**config.mk**
```make
export PLATFORM = asap7
export DESIGN_NAME = pc_fetch_unit
export DESIGN_NICKNAME = d
export VERILOG_FILES = /design/src/rtl/pc_pkg.sv /design/src/rtl/pc_fetch_unit_ras.sv /design/src/rtl/pc_fetch_unit.sv
export SDC_FILE = /design/constraint.sdc
export NUM_CORES = 1
export LEC_CHECK = 0
export ABC_AREA = 1
export BUFFER_PORTS_ARGS = -buffer_cell BUFx4_ASAP7_75t_R
export CORE_MARGIN = 2.5
export CORE_UTILIZATION = 29
export CORNER = BC
export DETAILED_ROUTE_END_ITERATION = 16
export PLACE_DENSITY = 0.53
export SYNTH_ARGS = -nofsm -noshare
export SYNTH_HDL_FRONTEND = slang
export SYNTH_HIERARCHICAL = 1
export SYNTH_MINIMUM_KEEP_SIZE = 0
export SYNTH_SLANG_ARGS = --single-unit
```
**constraint.sdc**
```tcl
# times in ps, capacitances in fF
create_clock -name clock -period 560 [get_ports clock]
set_clock_uncertainty 10 [all_clocks]
set_input_delay 112 -clock clock [delete_from_list [all_inputs] [get_ports clock]]
set_output_delay 112 -clock clock [all_outputs]
set_load 5 [all_outputs]
```
**src/rtl/pc_pkg.sv**
```systemverilog
// Shared types and constants for the fetch-stage program counter and its
// return-address stack.
package pc_pkg;

  typedef enum logic [1:0] {
    PC_SEQ    = 2'd0,
    PC_BRANCH = 2'd1,
    PC_TRAP   = 2'd2,
    PC_MRET   = 2'd3
  } pc_sel_t;

  localparam logic [31:0] TRAP_VECTOR_DEFAULT = 32'h0000_0100;

  // Bit 1 set in a redirect target means it is not on a 4-byte boundary
  localparam logic [31:0] INSTR_ALIGN_MASK = 32'h0000_0002;

  function automatic logic is_misaligned(input logic [31:0] addr_low);
    return |(addr_low & INSTR_ALIGN_MASK);
  endfunction

endpackage

```
**src/rtl/pc_fetch_unit_ras.sv**
```systemverilog
// Return-address stack: circular buffer whose pointer names the next free
// slot, with a count that saturates at RAS_DEPTH so the oldest entry is lost.
module pc_ras #(
  parameter int XLEN      = 32,
  parameter int RAS_DEPTH = 4
) (
  input  logic            clock,
  input  logic            reset,
  input  logic            push_i,
  input  logic            pop_i,
  input  logic [XLEN-1:0] push_data_i,
  output logic [XLEN-1:0] top_o,
  output logic            empty_o
);

  localparam int PW = $clog2(RAS_DEPTH);
  localparam logic [PW:0] FULL_COUNT = (PW + 1)'(RAS_DEPTH);

  logic [XLEN-1:0] mem_q [RAS_DEPTH];
  logic [PW-1:0]   ptr_q, ptr_d;
  logic [PW:0]     cnt_q, cnt_d;
  logic [PW-1:0]   wr_ptr;
  logic            wr_en;

  // Pop is applied first so a simultaneous push replaces the popped top
  always_comb begin
    ptr_d  = ptr_q;
    cnt_d  = cnt_q;
    wr_en  = 1'b0;
    wr_ptr = ptr_q;
    if (pop_i && (cnt_q != '0)) begin
      ptr_d = ptr_q - 1'b1;
      cnt_d = cnt_q - 1'b1;
    end
    if (push_i) begin
      wr_en  = 1'b1;
      wr_ptr = ptr_d;
      ptr_d  = ptr_d + 1'b1;
      if (cnt_d != FULL_COUNT) cnt_d = cnt_d + 1'b1;
    end
  end

  always_ff @(posedge clock or posedge reset) begin
    if (reset) begin
      ptr_q <= '0;
      cnt_q <= '0;
    end else begin
      ptr_q <= ptr_d;
      cnt_q <= cnt_d;
    end
  end

  always_ff @(posedge clock) begin
    if (wr_en) mem_q[wr_ptr] <= push_data_i;
  end

  assign top_o   = mem_q[ptr_q - 1'b1];
  assign empty_o = (cnt_q == '0);

endmodule

```
**src/rtl/pc_fetch_unit.sv**
```systemverilog
// Fetch-stage program counter: next-PC selection, trap entry/return through
// the saved EPC, misaligned-redirect trapping and a return-address stack.
module pc_fetch_unit
  import pc_pkg::*;
#(
  parameter int              XLEN         = 32,
  parameter logic [XLEN-1:0] RESET_VECTOR = '0,
  parameter logic [XLEN-1:0] TRAP_VECTOR  = XLEN'(TRAP_VECTOR_DEFAULT),
  parameter int              RAS_DEPTH    = 4
) (
  input  logic            clock,
  input  logic            reset,
  input  logic            in_en,
  input  logic            branch_decision,
  input  logic            pc_immediate_jump,
  input  logic [XLEN-1:0] generated_immediate,
  input  logic [XLEN-1:0] pc_write_value,
  input  logic            auipc_in,
  input  logic            call_in,
  input  logic            ret_in,
  input  logic            trap_in,
  input  logic            mret_in,
  output logic [XLEN-1:0] pc_out,
  output logic [XLEN-1:0] pc_add_4,
  output logic [XLEN-1:0] epc_out,
  output logic [XLEN-1:0] ras_top,
  output logic            ras_empty,
  output logic            misaligned_out
);

  logic [XLEN-1:0] pc_q, pc_d;
  logic [XLEN-1:0] epc_q, epc_d;
  logic            mis_q, mis_d;
  logic [XLEN-1:0] seq_pc, rel_target, abs_sum, target;
  logic            target_mis;
  logic            branch_trap;
  pc_sel_t         sel;

  assign seq_pc     = pc_q + XLEN'(4);
  assign rel_target = pc_q + generated_immediate;
  assign abs_sum    = pc_write_value + generated_immediate;
  assign target     = pc_immediate_jump ? {abs_sum[XLEN-1:1], 1'b0} : rel_target;
  assign target_mis = is_misaligned(32'(target[1:0]));

  assign pc_add_4 = auipc_in ? target : seq_pc;

  // A misaligned taken redirect is folded into the trap path
  always_comb begin
    sel         = PC_SEQ;
    branch_trap = 1'b0;
    if (trap_in) begin
      sel = PC_TRAP;
    end else if (mret_in) begin
      sel = PC_MRET;
    end else if (branch_decision) begin
      if (target_mis) begin
        sel         = PC_TRAP;
        branch_trap = 1'b1;
      end else begin
        sel = PC_BRANCH;
      end
    end
  end

  always_comb begin
    pc_d  = pc_q;
    epc_d = epc_q;
    mis_d = in_en && branch_trap;
    if (in_en) begin
      case (sel)
        PC_TRAP: begin
          pc_d  = TRAP_VECTOR;
          epc_d = pc_q;
        end
        PC_MRET:   pc_d = epc_q;
        PC_BRANCH: pc_d = target;
        default:   pc_d = seq_pc;
      endcase
    end
  end

  always_ff @(posedge clock or posedge reset) begin
    if (reset) begin
      pc_q  <= RESET_VECTOR;
      epc_q <= '0;
      mis_q <= 1'b0;
    end else begin
      pc_q  <= pc_d;
      epc_q <= epc_d;
      mis_q <= mis_d;
    end
  end

  pc_ras #(
    .XLEN      (XLEN),
    .RAS_DEPTH (RAS_DEPTH)
  ) u_ras (
    .clock       (clock),
    .reset       (reset),
    .push_i      (in_en && (sel == PC_BRANCH) && call_in),
    .pop_i       (in_en && (sel == PC_BRANCH) && ret_in),
    .push_data_i (seq_pc),
    .top_o       (ras_top),
    .empty_o     (ras_empty)
  );

  assign pc_out         = pc_q;
  assign epc_out        = epc_q;
  assign misaligned_out = mis_q;

endmodule

```
==> flow_summary.toml, run 1 <==
[run_status]
run_status = "completed"

[yosys]
synth-main-ff-cell = "DFFHQNx1"
netlist_area_um2 = 296
avgSynthCellArea_um2 = 0.117
synth.largest_area_cell = "DFFHQNx1"
synth_cells = 2521
synth_top_area_share_pct = 12.6
ys_ff_latch = 198
synthTopCellsByArea = "DFFHQNx1 13%, NOR2x1 12%, AOI21x1 10%"
synth_cell_types = 45
async_flop_share_pct = 35.4
yosysSeqAreaShare_pct = 21.6
yosysWarnings = 33

[sta]
fin_crit_sh_pct = 89.7
fin_crit_ps = 503
max_freq_mhz = 1990
grt_setup_unrepaired = "false"
tightest_slew_ps = 200
relSlewSlack_pct = 37.4
slew_violations = 0
hold_violations = 0
fin_setup_tns_ps = 0
setup_viol_count_final = 0

[detailed_routing]
m3_length_um = 3900
drtPass1Iterations = 5
wl_per_cell_um = 2.84
vias = 20982
viasPerCell = 7.07
dr.first_iter.drc_count = 290
drt-total-wl_um = 8420
antenna_left = 0
wl_m4_um = 749
wl_m2_um = 3530
drc_errors = 0

[floorplan]
die_w_um = 36.9
ios = 204
rows = 117
start_util_pct = 29.4
core-area_um2 = 1010
die_y_um = 36.9
dieArea_um2 = 1360

[power_and_ir_drop]
seqPwrFrac_pct = 26.2
power_leakage_nw = 179
powerDensity_nw_per_um2 = 10400
sw_frac_of_total_pct = 47.0
pwr-share-clk_pct = 17.1
power_frac_comb_pct = 56.7
internal-power_w = 0.00177
vdd_drop_max_mv = 4.06
power.switching_w = 0.00157

[critical_path]
cp-start-kind = "input port"
crit_type = "input port to primary output"
cp-end-kind = "primary output"
path_max_fanout = 4
required_ps = 438
arrival_ps = 381

[placement]
portBuffers = 203
dp_hpwl_um = 7000
globalplace.congestion = 0.595

[finish]
drive_above_1_share_pct = 20.9
fill_cells = 4991
final_common_cell = "NOR2x1"
antenna_cells = 0
utilization_pct = 32.0
finalNetCount = 2736
mostFrequentLayoutCells = "414 x NOR2x1, 354 x INVx1, 270 x NAND2x1"
area_growth_pct = 9.05

[cts]
clk_latency_ps = 63
clk_path_buf_depth = 2
cts_root_buf = "BUFx8"
cts-resized-gates = 0
cts.sinks = 198
cts_setup_buffers = 0
cts-buffers-inserted = 17
hold_buffers = 0
h-tree-depth = 4
clk_pin_slew_worst_paths_ps = 11
cts_tree = "built"

[flow_run]
drv_cap = 0

[grt]
grt_usage_pct = 7.29
grt_pass1_wl_um = 12000
grt_max_degree = 44
grt_pass1_vias = 18584
grt_overflow = 0

[hold_path]
min_path_type = "flop to flop"
==> through the flow <==
stage	worst slack, ps	std cells	cell area, µm²	total power [W]	hold slack, ps
5_1_grt	40.8	2966	322	0.00348	36.9
3_3_place_gp	55.5	2934	315	0.00281	34.6
2_1_floorplan	114	2589	299	0.00246	33.9
3_5_place_dp	57.5	2934	315	0.00282	35.0
6_report	57.5	2966	322	0.00335	35.3
4_1_cts	56.0	2966	322	0.00338	35.5
==> final timing paths <==
check | cells past startpoint | slack, ps | startpoint | to
setup / recovery | 17 | 57 | generated_immediate[0] | pc_add_4[22]
hold / removal | 3 | 35 | u_ras/mem_q[2][9]$_DFFE_PP_ | u_ras/mem_q[2][9]$_DFFE_PP_
setup reg to reg | 12 | 157 | pc_out[1]$_DFFE_PP0P_ | u_ras/mem_q[1][21]$_DFFE_PP_
hold reg to reg | 3 | 35 | u_ras/mem_q[2][9]$_DFFE_PP_ | u_ras/mem_q[2][9]$_DFFE_PP_
max in group asynchronous | 3 | 363 | reset | epc_out[24]$_DFFE_PP0P_
min in group asynchronous | 2 | 51 | reset | u_ras/cnt_q[2]$_DFF_PP0_
==> synthesized netlist by cell type, types with 38 or more instances <==
library cell  number
AND2x2            48
XOR2x2            80
BUFx3             39
BUFx2            115
NAND2x1          270
XNOR2x2           48
OAI21x1          155
AOI21x1          261
AO21x1           144
INVx1            356
NOR3x1           114
DFFHQNx1         128
AO221x1           38
NOR2x1           417
DFFASRHQNx1       70
AOI22x1           38
==> state kept, by name, summed over array words and instances (netlist names) <==
| register | flops |
|---|---|
| u_ras/ptr_q | 2 |
| misaligned_out | 1 |
| u_ras/cnt_q | 3 |
| u_ras/mem_q | 128 |
| epc_out | 32 |
| pc_out | 32 |
==> power groups by stage <==
stage                     Clock, W  Sequential (W)  Combinational (W)
final                     0.000572        0.000879            0.00190
after global routing      0.000595        0.000888            0.00199
after CTS                 0.000580        0.000879            0.00192
after detailed placement         0        0.000894            0.00192
after global placement           0        0.000893            0.00192
after floorplan                  0        0.000855            0.00161
==> layer usage <==
layer | vias to the layer above | part of all wire (%) | global-route usage (%)
M1 | 8206 | - | -
M2 | 11758 | 42 | 17.3
M3 | 873 | 46 | 14.0
M4 | 141 | 8.9 | 2.40
M5 | 2 | 2.9 | 1.70
M6 | 2 | 0 | 0
M7 | - | 0.012 | 0
==> layout make-up <==
class,instances,area (µm²),share of cell area (%)
Tap cell,293,8.54,2.65
Clock inverter,11,1.30,0.403
Timing Repair Buffer,242,24.8,7.68
Sequential cell,198,63.9,19.8
Multi-Input combinational cell,1762,198,61.5
Tie cell,70,3.06,0.950
Inverter,369,16.4,5.09
Clock buffer,21,6.17,1.91
==> kinds of logic after synthesis <==
family	Yosys count	share of synthesized area [%]
AOI/OAI and AO/OA	685	26.5
xor gates and xnor gates	130	7.06
adders and majority gates	5	0.271
buffers and inverters	559	11.4
DFF	198	21.6
other	2	0.0296
and+or+nand+nor	942	33.2
==> critical path: stages <==
cell and delay [ps]:
BUFx4 18, NAND2x1 13, INVx1 10, FAx1 25, INVx1 13, NAND3x1 25, NAND2x1 11, NAND2x1 14
NOR2x1 14, NOR2x1 14, NOR2x1 13, NOR2x1 12, AND2x2 16, NOR2x1 12, OAI21x1 15, OAI21x1 11
BUFx4 26
(Power assumes the default switching activity.)
==> run 2: changes to the inputs <==
--- a/config.mk
+++ b/config.mk
@@ -14,6 +14,4 @@
 export PLACE_DENSITY = 0.53
 export SYNTH_ARGS = -nofsm -noshare
 export SYNTH_HDL_FRONTEND = slang
-export SYNTH_HIERARCHICAL = 1
-export SYNTH_MINIMUM_KEEP_SIZE = 0
 export SYNTH_SLANG_ARGS = --single-unit
==> run 2 against run 1 <==
  * Synthesized cell count is 6.0% lower
  * Die area decreased by 8.4%
  * Clock power rose by 10%
  * Final area is 7.2% lower
  * Sequential share of layout area rose by 1.5 points
  * Global-route usage increased by 0.26 points
  * Hold slack lost 0.52 ps
  * Critical path depth fell by 2
  * Fmax shrank 5.6%
  * First-iteration DRC count rose by 22%
  * Critical path type is now flop to primary output
==> flow_summary.toml, run 2 <==
[run_status]
run_status = "completed"

[cts]
cts_tree = "built"
cts-resized-gates = 0
cts.sinks = 198
hold_buffers = 0
clk_pin_slew_worst_paths_ps = 11
clk_path_buf_depth = 2
cts_setup_buffers = 0
cts-buffers-inserted = 17
cts_root_buf = "BUFx8"
h-tree-depth = 4
clk_latency_ps = 64

[yosys]
yosysWarnings = 1
synth-main-ff-cell = "DFFHQNx1"
synth_top_area_share_pct = 14.0
avgSynthCellArea_um2 = 0.113
synth_xor_area_share_pct = 9.01
synth.largest_area_cell = "DFFHQNx1"
synthTopCellsByCount = "363 x NOR2x1, 353 x INVx1, 313 x NAND2x1, 242 x AO21x1, 210 x OAI21x1"
synth_cells = 2369
yosysMostFrequentCell = "NOR2x1"
synth_fa_ha_area_share_pct = 0.251
async_flop_share_pct = 35.4
yosysSeqAreaShare_pct = 23.9
synth_compound_area_share_pct = 30.2
ys_ff_latch = 198
synth_cell_types = 38
synth_comb_area_leader = "compound AO/OA/AOI/OAI gates"
synthTopCellsByArea = "DFFHQNx1 14%, NOR2x1 12%, NAND2x1 10%"
netlist_area_um2 = 267
synthSimpleGateAreaFrac_pct = 26.8

[grt]
grt_overflow = 0
grt_pass1_wl_um = 11600
grt_max_degree = 65
grt_usage_pct = 7.54
top_usage_layer = "M2"
grt_pass1_vias = 18392
grtUsagem4_pct = 2.72
grtUsagem2_pct = 17.6
use_m3_pct = 14.4

[finish]
largest_register = "u_ras.mem_q"
drive_above_1_share_pct = 21.9
area_growth_pct = 12.0
mostFrequentLayoutCells = "363 x NOR2x1, 351 x INVx1, 312 x NAND2x1"
antenna_cells = 0
final_common_cell = "NOR2x1"
fill_cells = 4402
finalNetCount = 2624
instances_no_fill = 2839
largest_reg_flops = 128

[detailed_routing]
wl_per_cell_um = 2.86
drc_errors = 0
drt-total-wl_um = 8110
dr.first_iter.drc_count = 355
antenna_left = 0
drtPass1Iterations = 4
vias = 20687
viasPerCell = 7.29

[critical_path]
path_buf_inv = 4
crit_type = "flop to primary output"
cp_top_family = "compound AO/OA/AOI/OAI gates"
required_ps = 438
cp-start-kind = "flop"
r2r_slack_ps = 120
arrival_ps = 410
crit_path_max_incr_delay_ps = 62
rr_startpoint = "pc_out[0]$_DFFE_PP0P_"
path_max_fanout = 6
worstRegToRegCells = 16
r2r-end = "u_ras.mem_q[0][7]$_DFFE_PP_"
slowest_stage = "DFFASRHQNx1"
cp-end-kind = "primary output"
cp_cell_sequence = "INVx2 > NAND2x1 > INVx1 > FAx1 > INVx1 > NAND2x1 > OAI21x1 > AO21x1 > NAND3x1 > NAND2x1 > XOR2x2 > NOR2x1 > OAI21x1 > OAI21x1 > BUFx4"

[sta]
max_freq_mhz = 1880
setup_viol_count_final = 0
grt_setup_unrepaired = "false"
fin_ws_ps = 27.9
relSlewSlack_pct = 39.7
fin_crit_sh_pct = 95.0
fin_setup_tns_ps = 0
hold_slack_ps = 34.8
slew_violations = 0
tightest_slew_ps = 193
hold_violations = 0
fin_crit_ps = 532

[power_and_ir_drop]
p_total_w = 0.00308
powerDensity_nw_per_um2 = 10300
vdd_drop_max_mv = 3.54
power_leakage_nw = 176

[placement]
dp_hpwl_um = 6700
dp_cells = 2807
globalplace.congestion = 0.611
portBuffers = 203
pre_cts_ws_ps = 48.0

[hold_path]
hold_depth = 2
hp-start = "u_ras.mem_q[2][9]$_DFFE_PP_"
min_to = "u_ras.mem_q[2][9]$_DFFE_PP_"
min_path_type = "flop to flop"

[floorplan]
die_w_um = 35.3
start_util_pct = 29.4
die_y_um = 35.3
dieArea_um2 = 1250
rows = 111
ios = 204
core-area_um2 = 908

[flow_run]
drv_cap = 0
## run 2: routing by layer
metal  wire length, µm  vias to the layer above
M2                3270                    11533
M7                   0                        -
M5                 291                        2
M6                   8                        0
M1                   -                     7848
M4                 851                      159
M3                3690                     1145
## run 2: power breakdown
part | switching (W) | total (W) | internal [W]
Combinational | 0.000937 | 0.00164 | 0.000702
Sequential | 0.0000949 | 0.000804 | 0.000709
Clock | 0.000230 | 0.000631 | 0.000401
Total | 0.00126 | 0.00308 | 0.00181
## run 2: per-stage QoR
step                utilization [%]  instance area (µm²)
floorplan                         -                  270
global placement               32.0                  291
detailed placement             32.0                  291
CTS                            32.9                  299
global route                   32.9                  299
finish                         32.9                  299
## run 2: area by class of cell
cell class,instances,area [µm²],area share [%]
tie,70,3.06,1.02
clock buffer,27,7.70,2.57
multi-input combinational,1679,177,59.2
clock inverter,5,0.729,0.244
sequential,198,63.9,21.4
tap,278,8.11,2.71
inverter,356,15.6,5.23
timing repair buffer,226,23.0,7.70
## run 2: worst register-to-register path: cells and delay by family (launching register included)
family / cells / stage delay, ps
AOI/OAI and AO/OA: 2 / 42
xor gates and xnor gates: 1 / 35
adders and majority gates: 1 / 35
DFF: 1 / 62
buffers and inverters: 4 / 75
and+or+nand+nor: 8 / 177
## run 2: kinds of logic (layout without fill, tap and decap cells)
| group | Yosys count | count (layout) |
|---|---|---|
| xor+xnor | 150 | 150 |
| fa+ha+maj | 4 | 4 |
| simple gates | 778 | 778 |
| compound gates | 747 | 747 |
| flops | 198 | 198 |
| other cells | 1 | 70 |
| buf+inv | 491 | 614 |
## run 2: worst max-delay path by stage
| stage | from | slack [ps] | depth (start not counted) | to |
|---|---|---|---|---|
| global placement | generated_immediate[0] | 46 | 15 | pc_add_4[24] |
| floorplan | generated_immediate[0] | 110 | 13 | pc_add_4[24] |
| finish | pc_out[0]$_DFFE_PP0P_ | 28 | 15 | pc_add_4[24] |
| CTS | pc_out[0]$_DFFE_PP0P_ | 12 | 15 | pc_add_4[24] |
| global route | pc_out[0]$_DFFE_PP0P_ | 11 | 15 | pc_add_4[24] |
| detailed placement | generated_immediate[0] | 48 | 15 | pc_add_4[24] |
==> run 3: changes to the inputs <==
--- a/config.mk
+++ b/config.mk
@@ -8,10 +8,11 @@
 export ABC_AREA = 1
 export BUFFER_PORTS_ARGS = -buffer_cell BUFx4_ASAP7_75t_R
 export CORE_MARGIN = 2.5
-export CORE_UTILIZATION = 29
+export CORE_UTILIZATION = 61
 export CORNER = BC
 export DETAILED_ROUTE_END_ITERATION = 16
-export PLACE_DENSITY = 0.53
+export PLACE_DENSITY = 0.9
+export SKIP_CTS_REPAIR_TIMING = 1
 export SYNTH_ARGS = -nofsm -noshare
 export SYNTH_HDL_FRONTEND = slang
 export SYNTH_SLANG_ARGS = --single-unit
==> run 3 against run 2 <==
  * Register-to-register slack lost 3 ps
  * Routed wire length shrank 17%
  * Hold slack is essentially flat
  * Setup slack worse by 9.9 ps
  * Core utilization rose by 36 points
  * Cell count is 4.4% lower
  * Combinational power about the same
  * Final area decreased by 2.0%
  * Die area shrank 46%
  * Critical path depth did not move
  * Sequential power barely moved
==> flow_summary.toml, run 3 (synthesized netlist as in run 2, its figures left out) <==
[run_status]
run_status = "completed"

[critical_path]
path_max_fanout = 6
cp-end-kind = "primary output"
cp-endpoint = "pc_add_4[24]"
slowest_stage = "DFFASRHQNx1"
r2r_slack_ps = 116
crit_path_max_incr_delay_ps = 50
cp-startpoint = "pc_out[0]$_DFFE_PP0P_"
crit_type = "flop to primary output"
r2r-end = "u_ras.mem_q[1][5]$_DFFE_PP_"
rr_startpoint = "pc_out[0]$_DFFE_PP0P_"
cp_cell_sequence = "INVx1 > NAND2x1 > INVx1 > FAx1 > INVx1 > NAND2x1 > OAI21x1 > AO21x1 > NAND3x1 > NAND2x1 > XOR2x2 > NOR2x1 > OAI21x1 > OAI21x1 > BUFx4"
cp-start-kind = "flop"
required_ps = 438
worstRegToRegCells = 18
arrival_ps = 420

[hold_path]
min_path_type = "flop to flop"

[finish]
instances_no_fill = 2714
largest_register = "u_ras.mem_q"
area_growth_pct = 9.72
drive_above_1_share_pct = 21.9
finalNetCount = 2626
antenna_cells = 0
largest_reg_flops = 128
mostFrequentLayoutCells = "363 x NOR2x1, 351 x INVx1, 312 x NAND2x1"
final_common_cell = "NOR2x1"
final_area_um2 = 293

[sta]
fin_ws_ps = 18.0
grt_setup_unrepaired = "false"
relSlewSlack_pct = 41.1
fin_crit_ps = 542
setup_viol_count_final = 0
fin_setup_tns_ps = 0
hold_violations = 0
slew_violations = 0
tightest_slew_ps = 189
fin_crit_sh_pct = 96.8
max_freq_mhz = 1850

[placement]
portBuffers = 203
dp_hpwl_um = 5550
postPlaceCellArea_um2 = 287
globalplace.congestion = 0.603
dp_cells = 2681
pre_cts_ws_ps = 36.7

[power_and_ir_drop]
p_total_w = 0.00289
vdd_drop_max_mv = 6.51
power_leakage_nw = 173
powerDensity_nw_per_um2 = 9880

[detailed_routing]
antenna_left = 0
viasPerCell = 7.67
drc_errors = 0
drt-total-wl_um = 6710
vias = 20805
drtPass1Iterations = 4
dr.first_iter.drc_count = 362
wl_per_cell_um = 2.47

[cts]
clk_pin_slew_worst_paths_ps = 14
cts.sinks = 198
cts_tree = "built"
cts_root_buf = "BUFx4"
cts-buffers-inserted = 17
clk_latency_ps = 66
h-tree-depth = 4
clk_path_buf_depth = 2

[floorplan]
core-area_um2 = 428
dieArea_um2 = 672
ios = 204
rows = 76
die_y_um = 25.9
die_w_um = 25.9
start_util_pct = 62.4

[grt]
grt_overflow = 0
grt_pass1_wl_um = 10100
grt_pass1_vias = 18862
grt_max_degree = 66
grt_usage_pct = 11.7

[flow_run]
drv_cap = 0
==> run 3: cell types whose count changed in the layout (fill, tap and decap cells not counted), sizes merged <==
cell	delta
INV	+2
BUF	-1
==> run 3: layout make-up <==
| class | instances | area, µm² |
|---|---|---|
| fill | 2185 | 135 |
| clock buffer | 24 | 5.12 |
| sequential | 198 | 63.9 |
| clock inverter | 7 | 0.846 |
| inverter | 356 | 15.6 |
| timing repair buffer | 228 | 23.1 |
| multi-input combinational | 1679 | 177 |
| tap | 152 | 4.43 |
| tie | 70 | 3.06 |
==> run 3: how the worst min path moves through the flow <==
stage,slack [ps],endpoint,start,cells after the start
after floorplan,33,u_ras.mem_q[3][31]$_DFFE_PP_,u_ras.mem_q[3][31]$_DFFE_PP_,3
after global placement,34,u_ras.mem_q[3][31]$_DFFE_PP_,u_ras.mem_q[3][31]$_DFFE_PP_,3
after detailed placement,34,u_ras.mem_q[0][15]$_DFFE_PP_,u_ras.mem_q[0][15]$_DFFE_PP_,2
after CTS,35,u_ras.mem_q[0][6]$_DFFE_PP_,u_ras.mem_q[0][6]$_DFFE_PP_,2
after global routing,36,u_ras.mem_q[2][10]$_DFFE_PP_,u_ras.mem_q[2][10]$_DFFE_PP_,2
final,35,u_ras.mem_q[2][2]$_DFFE_PP_,u_ras.mem_q[2][2]$_DFFE_PP_,2
==> run 3: layer usage <==
layer	routed length, µm	GRT usage (%)	vias to the layer above
M1	-	-	7850
M2	2080	25.3	11127
M3	3370	24.9	1628
M4	1010	3.68	196
M5	246	2.67	4
M6	0	0	0
M7	0	0	-
==> run 3: per-stage QoR <==
| step | hold WS, ps | utilization (%) |
|---|---|---|
| floorplan | 33.1 | - |
| global placement | 34.0 | 67.0 |
| detailed placement | 34.3 | 67.0 |
| CTS | 35.0 | 68.4 |
| global route | 36.2 | 68.5 |
| finish | 34.8 | 68.5 |
==> run 3: critical path, delay by kind of cell, from the launching register on <==
kind / cells / cell delay [ps]
compound gates: 4 / 79
xor+xnor: 1 / 25
fa+ha+maj: 1 / 35
buf+inv: 4 / 87
flops: 1 / 50
simple gates: 5 / 73
==> run 3: where the power goes <==
group | internal [W] | total, W | switching [W] | leakage, nW
Sequential | 0.000708 | 0.000805 | 0.0000969 | 26.7
Clock | 0.000265 | 0.000469 | 0.000204 | 5.38
Combinational | 0.000705 | 0.00162 | 0.000915 | 141
